### src/rtl/ireg_queue.sv
// rtl/ireg_queue.sv - fetch-to-decode instruction queue with head-entry MIPS field decode
module ireg_queue #(
    parameter int DEPTH = 4,
    parameter int PC_W  = 32,
    parameter int CNT_W = $clog2(DEPTH + 1)
) (
    input  logic             clk,
    input  logic             rst_n,
    input  logic             flush,
    input  logic             in_valid,
    output logic             in_ready,
    input  logic [31:0]      in_ins,
    input  logic [PC_W-1:0]  in_pc,
    output logic             out_valid,
    input  logic             out_ready,
    output logic [31:0]      out_ins,
    output logic [PC_W-1:0]  out_pc,
    output logic [5:0]       opcode,
    output logic [4:0]       rs,
    output logic [4:0]       rt,
    output logic [4:0]       rd,
    output logic [4:0]       shamt,
    output logic [5:0]       funct,
    output logic [15:0]      im1,
    output logic [25:0]      im2,
    output logic [CNT_W-1:0] count
);
    localparam int PTR_W = $clog2(DEPTH);

    logic [31:0]      ins_mem [DEPTH];
    logic [PC_W-1:0]  pc_mem  [DEPTH];
    logic [PTR_W-1:0] wr_ptr;
    logic [PTR_W-1:0] rd_ptr;
    logic             push;
    logic             pop;
    logic [31:0]      head_ins;

    assign in_ready  = (count != CNT_W'(DEPTH));
    assign out_valid = (count != '0);
    assign push      = in_valid & in_ready & ~flush;
    assign pop       = out_valid & out_ready & ~flush;

    // Pointers wrap naturally because DEPTH is a power of two.
    always_ff @(posedge clk or negedge rst_n) begin
        if (!rst_n) begin
            wr_ptr <= '0;
            rd_ptr <= '0;
            count  <= '0;
        end else if (flush) begin
            wr_ptr <= '0;
            rd_ptr <= '0;
            count  <= '0;
        end else begin
            if (push) wr_ptr <= wr_ptr + PTR_W'(1);
            if (pop)  rd_ptr <= rd_ptr + PTR_W'(1);
            if (push && !pop)      count <= count + CNT_W'(1);
            else if (pop && !push) count <= count - CNT_W'(1);
        end
    end

    always_ff @(posedge clk) begin
        if (push) begin
            ins_mem[wr_ptr] <= in_ins;
            pc_mem[wr_ptr]  <= in_pc;
        end
    end

    assign head_ins = out_valid ? ins_mem[rd_ptr] : 32'd0;
    assign out_ins  = head_ins;
    assign out_pc   = out_valid ? pc_mem[rd_ptr] : '0;
    assign opcode   = head_ins[31:26];
    assign rs       = head_ins[25:21];
    assign rt       = head_ins[20:16];
    assign rd       = head_ins[15:11];
    assign shamt    = head_ins[10:6];
    assign funct    = head_ins[5:0];
    assign im1      = head_ins[15:0];
    assign im2      = head_ins[25:0];
endmodule

### config.mk
export PLATFORM = ihp-sg13g2
export DESIGN_NAME = ireg_queue
export DESIGN_NICKNAME = d
export VERILOG_FILES = /design/src/rtl/ireg_queue.sv
export SDC_FILE = /design/constraint.sdc
export NUM_CORES = 1
export LEC_CHECK = 0
export ABC_CLOCK_PERIOD_IN_PS = 1000
export BUFFER_PORTS_ARGS = -buffer_cell sg13g2_buf_2
export CAP_MARGIN = 25
export CORE_MARGIN = 24
export CORE_UTILIZATION = 40
export CTS_CLUSTER_DIAMETER = 200
export DETAILED_ROUTE_END_ITERATION = 6
export PLACE_DENSITY = 0.61
export SKIP_LAST_GASP = 1
export SLEW_MARGIN = 20
export SYNTH_ARGS = -nofsm -noshare
export SYNTH_HDL_FRONTEND = slang
export SYNTH_SLANG_ARGS = --single-unit
### constraint.sdc
create_clock -name clk -period 1 [get_ports clk]
set_input_delay 0.1 -clock clk [delete_from_list [all_inputs] [get_ports clk]]
set_output_delay 0.1 -clock clk [all_outputs]
set_load 0.03 [all_outputs]
==> results of run 1 <==
layer usage:
layer | up-vias | part of all wire | wire length (um)
Metal1 | 4103 | - | -
Metal2 | 3383 | 0.53 | 22740
Metal5 | - | 0 | 0
Metal4 | 0 | 0.0051 | 217
Metal3 | 18 | 0.47 | 20000
what timing repair did:
item / 4_1_cts / 5_1_grt
gates resized for setup: 166 / 136
setup buffers: 23 / 9
pin swaps: 9 / 8
hold buffers: 62 / 2
setup endpoints to repair: 333 / 394
endpoints found under the hold margin: 219 / 5
cloned: 0 / 0
layout make-up:
type	instances	area [um2]
Multi-Input combinational cell	426	8172
Clock inverter	1	5.443
Timing Repair Buffer	415	7800
Sequential cell	263	12890
Tie cell	256	1858
Clock buffer	49	2027
Inverter	2	23.59
Fill cell	2638	23360
where the power goes:
part / internal (W) / total, W / switching [W]
sequential: 0.0181 / 0.0190 / 0.000952
combinational: 0.00360 / 0.00565 / 0.00205
clock: 0.00645 / 0.00965 / 0.00320
worst max path at each step:
| stage | endpoint | slack [ns] | cells past startpoint |
|---|---|---|---|
| after detailed placement | ins_mem[2][6] | -0.18 | 7 |
| after CTS | rd[4] | -0.35 | 5 |
| after floorplan | ins_mem[3][0] | -0.08 | 7 |
| final | out_ins[11] | -0.32 | 5 |
| after global routing | im2[11] | -0.41 | 5 |
| after global placement | pc_mem[2][18] | -0.14 | 7 |
state kept, by name, summed over array words and instances (netlist names):
register  cells
rd_ptr        2
count         3
pc_mem      128
wr_ptr        2
ins_mem     128
placed cells by master (no fill, tap or decap), types with 4 or more instances in the layout:
cell type	instances
dfrbpq_1	258
mux2_1	257
tiehi	256
buf_2	114
buf_16	97
buf_8	85
buf_4	81
mux4_1	64
dlygate4sd3_1	64
and2_2	34
and2_1	31
buf_1	23
nor2_1	5
dfrbpq_2	5
nand2_2	4
a21oi_1	4
worst max-delay path, delay by kind of cell (launching register included):
family                 cells  cell delay, ns
multiplexers               1            0.23
buffers and inverters      3            0.33
flip-flops                 1            0.20
AND/OR/NAND/NOR            1            0.15
logic make-up (layout without fill, tap and decap cells):
logic type | Yosys count | in the layout | share of synthesized area
compound gates | 8 | 8 | 0.003556
xor+xnor | 3 | 3 | 0.001897
buf+inv | 133 | 467 | 0.08543
flops | 263 | 263 | 0.5612
mux | 321 | 321 | 0.3093
other cells | 1 | 256 | 0.0003161
simple gates | 94 | 94 | 0.03833
metrics by stage:
step / utilization / TNS, ns / worst slack (ns)
2_1_floorplan: - / -13.17 / -0.08306
3_3_place_gp: 0.4741 / -19.27 / -0.1399
3_5_place_dp: 0.4741 / -20.59 / -0.1803
4_1_cts: 0.5590 / -56.05 / -0.3515
5_1_grt: 0.5839 / -82.47 / -0.4144
6_report: 0.5839 / -52.15 / -0.3170
==> impl_metrics.env, run 1 <==
export IMPL_worstPathArrival_ns=1.22
export IMPL_total_leakage_power_nw=1826
export IMPL_grt_antenna_before_repair=0
export IMPL_floorplan_rows=62
export IMPL_timing_final_setup_violations=382
export IMPL_buffer_ports_inserted=211
export IMPL_yosysUniqueCellTypes=31
export IMPL_synth_area_um2=22960
export IMPL_cell_area_power_density_nw_per_um2=1047
export IMPL_r2r_slack_ns=-0.10
export IMPL_global_route_usage_total=0.06615
export IMPL_first_global_vias=8574
export IMPL_final_estimated_routing_congestion_in_global_placement=0.5406
export IMPL_seq_area_frac_synth=0.5612
export IMPL_synth_top_cell_area_share=0.5612
export IMPL_max_vdd_ir_drop_v=0.01512
export IMPL_achievable_frequency_mhz=759.3
export IMPL_number_of_vias_after_detailed_routing=7504
export IMPL_layoutNonFillerInstCount=1412
export IMPL_cts_root_buffer_cell="buf_8"
export IMPL_critical_path_cell_chain="buf_8 > buf_8 > mux4_1 > and2_2 > buf_4"
export IMPL_drc_errors=0
export IMPL_fp_dieH_um=287.6
export IMPL_cts_tree="built"
export IMPL_rr_endpoint="pc_mem[0][29]"
export IMPL_timing_critical_path_to_type="primary output"
export IMPL_timing_max_cap_violations=0
export IMPL_cts_sinks=263
export IMPL_num_tap_cells=0
export IMPL_final_hold_violation_count=0
export IMPL_synth_yosys_warnings=1
export IMPL_reg2reg_from="count[0]"
export IMPL_grt_use_metal2=0.1554
export IMPL_run_status="finished with violations"
export IMPL_drtPass1Iterations=4
export IMPL_yosysMostFrequentCell="dfrbpq_1"
export IMPL_critPathSlowestCell="mux4_1"
export IMPL_max_slew_worst_pin_slew_ns=0.1279
export IMPL_clk_pin_slew_ns=0.03
export IMPL_synth_ff_latch_count=263
export IMPL_hold_path_class="primary input to register"
export IMPL_r2r_worst_path_cells=8
export IMPL_cell_type_contributing_the_most_total_cell_area_after_synthesis="dfrbpq_1"
export IMPL_setup_slack_ns=-0.3170
export IMPL_layout_area_overhead_vs_synth_pct=42.77
export IMPL_path_type_of_the_worst_setup_path="register to primary output"
export IMPL_crit_required_ns=0.90
export IMPL_drt_wirelength_mm=42.97
export IMPL_viasPerCell=5.314
export IMPL_violated_checks="negative setup slack"
export IMPL_cts_buffers_inserted=42
export IMPL_max_fanout_violation_count=0
export IMPL_boundaryPins=212
export IMPL_startpoint="rd_ptr[0]"
export IMPL_fin_hold_ws_ns=0.04102
export IMPL_antenna_cells=0
export IMPL_hold_path_startpoint="in_ins[13]"
export IMPL_worst_clock_skew_on_the_final_layout_ns=0.003562
export IMPL_top_usage_layer="Metal2"
export IMPL_min_delay_path_depth=2
export IMPL_detailedPlacementHpwl_mm=31.66
export IMPL_cp_start_kind="register"
export IMPL_critical_path_max_stage_delay_ns=0.23
export IMPL_crit_path_max_fanout=7
export IMPL_grt_metal4_usage=0.0003127
export IMPL_insertion_delay_ns=0.30
export IMPL_post_synth_most_frequent_cells="dfrbpq_1 (263), mux2_1 (257), buf_1 (82)"
export IMPL_synth_top_cells_by_area="dfrbpq_1 (56%), mux2_1 (20%), mux4_1 (11%), buf_16 (3.6%), buf_1 (2.6%)"
export IMPL_average_size_of_a_mapped_cell_um2=27.90
export IMPL_cts_htree_levels=3
export IMPL_whs_endpoint="ins_mem[1][13]"
export IMPL_layout_drive_gt1_share=0.3003
export IMPL_ant_nets=0
export IMPL_cts_buffer_depth=3
export IMPL_die_area_um2=82700
export IMPL_post_route_cell_area_um2=32780
export IMPL_min_period_over_period=1.317
export IMPL_drt_first_iter_violations=237
export IMPL_global_route_wire_length_before_repair_mm=62.96
export IMPL_grt_overflow_total=0
export IMPL_grt_start_max_net_pins=9
export IMPL_layout_nets=1475
export IMPL_number_of_max_slew_violations_in_the_final_report=0
export IMPL_metal3_usage=0.1130
export IMPL_postSynthCellCount=823
export IMPL_ys_dominant_reg_cell="dfrbpq_1"
export IMPL_totalPowerFinal_w=0.03431
export IMPL_initial_core_util=0.4090
export IMPL_routed_wire_length_per_instance_um=30.43
export IMPL_fin_crit_ns=1.317
export IMPL_placed_cells=1275
export IMPL_crit_top_cell="buf_8"
export IMPL_die_x_um=287.6
export IMPL_maxSlewHeadroom=0.9490
export IMPL_core_area_um2=56130
export IMPL_postPlaceCellArea_um2=26610
export IMPL_rsz0062_at_grt="true"
(Power assumes the default switching activity.)
==> run 2: changes to the inputs <==
==> constraint.sdc (replaced) <==
create_clock -name clk -period 1 [get_ports clk]
set_input_delay 0.05 -clock clk [delete_from_list [all_inputs] [get_ports clk]]
set_output_delay 0.05 -clock clk [all_outputs]
set_load 0.03 [all_outputs]
==> impl_metrics.env, run 2 (synthesis gave the netlist of run 1 again) <==
export IMPL_initial_core_util=0.4090
export IMPL_critical_path_max_stage_delay_ns=0.25
export IMPL_run_status="finished with violations"
export IMPL_critPathSlowestCell="mux4_1"
export IMPL_grt_start_max_net_pins=9
export IMPL_pre_cts_ws_ns=-0.1258
export IMPL_grt_overflow_total=0
export IMPL_max_fanout_violation_count=0
export IMPL_final_estimated_routing_congestion_in_global_placement=0.5520
export IMPL_placed_cells=1255
export IMPL_timing_critical_path_to_type="primary output"
export IMPL_critical_path_cell_chain="buf_16 > buf_16 > buf_8 > mux4_1 > and2_1 > buf_8"
export IMPL_min_delay_path_depth=4
export IMPL_rsz0062_at_grt="true"
export IMPL_timing_max_cap_violations=0
export IMPL_layout_area_overhead_vs_synth_pct=41.59
export IMPL_cell_area_power_density_nw_per_um2=1056
export IMPL_grt_antenna_before_repair=0
export IMPL_first_global_vias=8557
export IMPL_cts_htree_levels=3
export IMPL_cp_start_kind="register"
export IMPL_cts_tree="built"
export IMPL_floorplan_rows=62
export IMPL_final_hold_violation_count=0
export IMPL_insertion_delay_ns=0.30
export IMPL_die_area_um2=82700
export IMPL_cts_root_buffer_cell="buf_8"
export IMPL_boundaryPins=212
export IMPL_setup_total_negative_slack_ns=-45.16
export IMPL_drtPass1Iterations=4
export IMPL_cts_buffers_inserted=42
export IMPL_setup_slack_ns=-0.2584
export IMPL_min_period_over_period=1.258
export IMPL_reg2reg_from="count[1]"
export IMPL_layout_commonest_cell="dfrbpq_1"
export IMPL_core_area_um2=56130
export IMPL_total_leakage_power_nw=1842
export IMPL_r2r_worst_path_cells=9
export IMPL_worstPathArrival_ns=1.21
export IMPL_number_of_vias_after_detailed_routing=7457
export IMPL_buffer_ports_inserted=211
export IMPL_whs_endpoint="rd_ptr[0]"
export IMPL_achievable_frequency_mhz=794.7
export IMPL_r2r_slack_ns=-0.10
export IMPL_layout_nets=1461
export IMPL_rr_endpoint="pc_mem[2][21]"
export IMPL_global_route_wire_length_before_repair_mm=63.32
export IMPL_worst_clock_skew_on_the_final_layout_ns=0.008193
export IMPL_fin_crit_ns=1.258
export IMPL_crit_required_ns=0.95
export IMPL_cts_sinks=263
export IMPL_cts_buffer_depth=3
export IMPL_die_x_um=287.6
export IMPL_fin_hold_ws_ns=0.04299
export IMPL_number_of_max_slew_violations_in_the_final_report=0
export IMPL_hold_path_startpoint="out_ready"
export IMPL_hold_path_class="primary input to register"
export IMPL_max_slew_worst_pin_slew_ns=0.1473
export IMPL_drc_errors=0
export IMPL_crit_path_max_fanout=7
export IMPL_layout_drive_gt1_share=0.2933
export IMPL_maxSlewHeadroom=0.9412
export IMPL_layoutNonFillerInstCount=1398
export IMPL_drt_first_iter_violations=187
export IMPL_antenna_cells=0
export IMPL_ant_nets=0
export IMPL_worst_path_dominant_cell_family="buffers and inverters"
export IMPL_layout_top_registers="ins_mem (128), pc_mem (128), count (3)"
export IMPL_max_vdd_ir_drop_v=0.008810
export IMPL_drt_wirelength_mm=43.02
export IMPL_path_type_of_the_worst_setup_path="register to primary output"
export IMPL_detailedPlacementHpwl_mm=31.58
export IMPL_num_tap_cells=0
export IMPL_violated_checks="negative setup slack"
export IMPL_viasPerCell=5.334
export IMPL_routed_wire_length_per_instance_um=30.77
export IMPL_clk_pin_slew_ns=0.02
export IMPL_global_route_usage_total=0.06650
export IMPL_timing_final_setup_violations=383
export IMPL_final_cell_mix="dfrbpq_1 (258), mux2_1 (257), tiehi (256)"
export IMPL_fp_dieH_um=287.6
export IMPL_critPathBufInv=4
==> run 2: cell count changes in the layout (fill, tap and decap cells not counted) <==
cell,previous run,this run
or3_2,0,1
dlygate4sd3_1,64,66
nand2_2,4,3
buf_1,23,20
buf_4,81,89
or3_1,2,1
buf_8,85,116
and2_1,31,32
buf_2,114,80
nand2_1,0,1
and2_2,34,33
buf_16,97,79
==> run 2: worst reg2reg max path, delay by kind of cell, from the launching register on <==
kind                   cells  stage delay [ns]
buffers and inverters      5             0.43
AND/OR/NAND/NOR            3             0.21
flip-flops                 1             0.19
multiplexers               1             0.15
==> run 2: power breakdown <==
group | internal, W | switching, W | total, W
clock | 0.00645 | 0.00317 | 0.00962
sequential | 0.0181 | 0.000936 | 0.0190
combinational | 0.00365 | 0.00208 | 0.00573
total | 0.0282 | 0.00618 | 0.0343
==> run 2: worst max-delay path by stage <==
stage,start,to,depth (start not counted)
CTS,rd_ptr[0],out_pc[21],6
floorplan,count[0],ins_mem[3][0],7
finish,rd_ptr[0],out_pc[19],6
global placement,in_valid,ins_mem[2][11],7
detailed placement,in_valid,ins_mem[2][11],7
global route,rd_ptr[0],out_pc[20],6
==> run 2: repair_timing <==
| action | 4_1_cts | 5_1_grt |
|---|---|---|
| pin swaps | 17 | 32 |
| setup endpoints to repair | 268 | 399 |
| hold buffers | 66 | 0 |
| gates resized for setup | 211 | 105 |
| cloned | 0 | 0 |
| setup buffers | 17 | 18 |
| endpoints found under the hold margin | 265 | 0 |
==> run 2: per-layer routing <==
metal | GRT usage | vias to the layer above | wire length, um
Metal4 | 0.0003127 | 0 | 180
Metal3 | 0.1141 | 31 | 20110
Metal2 | 0.1555 | 3356 | 22730
Metal1 | - | 4070 | -
Metal5 | 0 | - | 0
==> run 2: metrics by stage <==
| step | instance area (um2) | utilization | power, W |
|---|---|---|---|
| after global routing | 32510 | 0.5791 | 0.03551 |
| after global placement | 26420 | 0.4707 | 0.02374 |
| after detailed placement | 26420 | 0.4707 | 0.02383 |
| after floorplan | 25650 | - | 0.02277 |
| final | 32510 | 0.5791 | 0.03434 |
| after CTS | 31550 | 0.5620 | 0.03422 |
==> run 2: cell type report <==
cell class,instances,area [um2]
clock buffer,49,2027
inverter,2,23.59
multi-input combinational,426,8168
clock inverter,1,5.443
sequential,263,12890
fill,2645,23630
timing repair buffer,401,7533
tie,256,1858
==> run 3: changes to the inputs <==
- ABC_CLOCK_PERIOD_IN_PS: 1000 -> 1550
- GPL_ROUTABILITY_DRIVEN: unset -> 0
- HOLD_SLACK_MARGIN: unset -> 0.15
- PLACE_DENSITY: 0.61 -> 0.59
- clock period: 1 -> 1.55 ns (I/O delays scaled with it)
==> impl_metrics.env, run 3 (synthesis gave the netlist of run 1 again) <==
export IMPL_buffer_ports_inserted=211
export IMPL_crit_top_cell="buf_2"
export IMPL_number_of_max_slew_violations_in_the_final_report=0
export IMPL_max_slew_worst_pin_slew_ns=0.2828
export IMPL_timing_max_cap_violations=0
export IMPL_hold_path_startpoint="pc_mem[1][10]"
export IMPL_drc_errors=0
export IMPL_number_of_vias_after_detailed_routing=7274
export IMPL_layoutNonFillerInstCount=1367
export IMPL_cts_tree="built"
export IMPL_ant_nets=0
export IMPL_min_period_over_period=0.9007
export IMPL_run_status="complete, no violations"
export IMPL_internal_power_w=0.01760
export IMPL_timing_final_setup_violations=0
export IMPL_hold_path_class="register to register"
export IMPL_path_type_of_the_worst_setup_path="register to primary output"
export IMPL_cts_buffer_depth=3
export IMPL_routed_wire_length_per_instance_um=30.80
export IMPL_cell_area_power_density_nw_per_um2=746.4
export IMPL_critPathSlowestCell="or3_2"
export IMPL_core_area_um2=56130
export IMPL_placed_cells=1248
export IMPL_grt_overflow_total=0
export IMPL_grt_start_max_net_pins=9
export IMPL_num_tap_cells=0
export IMPL_viasPerCell=5.321
export IMPL_worst_clock_skew_on_the_final_layout_ns=0.006332
export IMPL_reg2reg_from="count[0]"
export IMPL_cts_setup_buffers=0
export IMPL_whs_endpoint="pc_mem[1][10]"
export IMPL_r2r_worst_path_cells=6
export IMPL_timing_critical_path_to_type="primary output"
export IMPL_boundaryPins=212
export IMPL_achievable_frequency_mhz=716.3
export IMPL_detailedPlacementHpwl_mm=32.32
export IMPL_layout_drive_gt1_share=0.2275
export IMPL_rsz0062_at_grt="false"
export IMPL_cts_buffers_inserted=42
export IMPL_startpoint="count[0]"
export IMPL_die_area_um2=82700
export IMPL_switching_share_of_total_power=0.1818
export IMPL_worstPathArrival_ns=1.32
export IMPL_r2r_slack_ns=0.33
export IMPL_cts_sinks=263
export IMPL_grt_antenna_before_repair=0
export IMPL_drtPass1Iterations=4
export IMPL_antenna_cells=0
export IMPL_max_vdd_ir_drop_v=0.006562
export IMPL_fin_hold_ws_ns=0.3134
export IMPL_clock_power_share=0.289
export IMPL_crit_required_ns=1.47
export IMPL_setup_total_negative_slack_ns=0
export IMPL_rr_endpoint="ins_mem[0][8]"
export IMPL_clk_pin_slew_ns=0.03
export IMPL_die_x_um=287.6
export IMPL_global_route_wire_length_before_repair_mm=62.38
export IMPL_layout_commonest_cell="dfrbpq_1"
export IMPL_seq_power_share=0.570
export IMPL_critical_path_cell_chain="or3_2 > buf_2 > buf_1 > and2_1 > buf_2"
export IMPL_final_cell_mix="dfrbpq_1 (262), mux2_1 (257), tiehi (256)"
export IMPL_cp_start_kind="register"
export IMPL_netSwitchingPower_w=0.003911
export IMPL_max_fanout_violation_count=0
export IMPL_final_hold_violation_count=0
export IMPL_global_route_usage_total=0.06587
export IMPL_drt_first_iter_violations=232
export IMPL_floorplan_rows=62
export IMPL_layout_top_registers="ins_mem (128), pc_mem (128), count (3)"
export IMPL_cts_root_buffer_cell="buf_8"
export IMPL_fp_dieH_um=287.6
export IMPL_first_global_vias=8367
export IMPL_fin_crit_ns=1.396
export IMPL_critical_path_max_stage_delay_ns=0.28
export IMPL_insertion_delay_ns=0.30
export IMPL_maxSlewHeadroom=0.8872
export IMPL_cts_htree_levels=3
export IMPL_combPwrFrac=0.141
export IMPL_total_leakage_power_nw=1938
export IMPL_layout_nets=1430
export IMPL_layout_area_overhead_vs_synth_pct=25.56
export IMPL_initial_core_util=0.4090
export IMPL_min_delay_path_depth=1
export IMPL_drt_wirelength_mm=42.10
export IMPL_crit_path_max_fanout=8
[run 3: layout make-up]
class | instances | area (um2)
Clock buffer | 49 | 2027
Inverter | 2 | 23.59
Sequential cell | 263 | 12890
Multi-Input combinational cell | 426 | 8109
Clock inverter | 1 | 5.443
Timing Repair Buffer | 370 | 3919
Tie cell | 256 | 1858
Fill cell | 2993 | 27310
[run 3: worst max path at each step]
stage | end | slack [ns] | depth (start not counted)
2_1_floorplan | im1[3] | 0.32 | 7
3_3_place_gp | ins_mem[0][8] | 0.29 | 6
3_5_place_dp | ins_mem[0][8] | 0.28 | 6
4_1_cts | out_ins[24] | 0.02 | 5
5_1_grt | out_pc[17] | 0.01 | 5
6_report | out_pc[11] | 0.15 | 5
[run 3: through the flow]
stage / instance area (um2) / total power [W] / util / setup WS (ns)
detailed placement: 25600 / 0.01528 / 0.4561 / 0.2813
floorplan: 24810 / 0.01445 / - / 0.3198
CTS: 28790 / 0.02166 / 0.5130 / 0.01699
finish: 28830 / 0.02152 / 0.5135 / 0.1539
global route: 28830 / 0.02225 / 0.5135 / 0.01165
global placement: 25600 / 0.01523 / 0.4561 / 0.2911
[run 3: power groups by stage]
stage / logic (W) / clock network [W] / registers (W)
6_report: 0.00304 / 0.00622 / 0.0123
5_1_grt: 0.00329 / 0.00654 / 0.0124
4_1_cts: 0.00307 / 0.00630 / 0.0123
3_5_place_dp: 0.00292 / 0 / 0.0124
3_3_place_gp: 0.00289 / 0 / 0.0123
2_1_floorplan: 0.00235 / 0 / 0.0121
[run 3: what timing repair did]
item                                   CTS  global route
endpoints found under the hold margin  270             0
setup endpoints to repair               48           102
hold buffers                            69             0
resized for setup                        6            10
[run 3: layer usage]
layer | GRT usage | routed length, um | vias to the layer above
Metal5 | 0 | 0 | -
Metal4 | 0 | 94 | 0
Metal3 | 0.1160 | 20200 | 16
Metal2 | 0.1506 | 21810 | 3263
Metal1 | - | - | 3995
[run 3: critical path, delay by kind of cell (launching register included)]
family	cells	cell delay [ns]
simple gates	2	0.38
flops	1	0.20
buf+inv	3	0.43
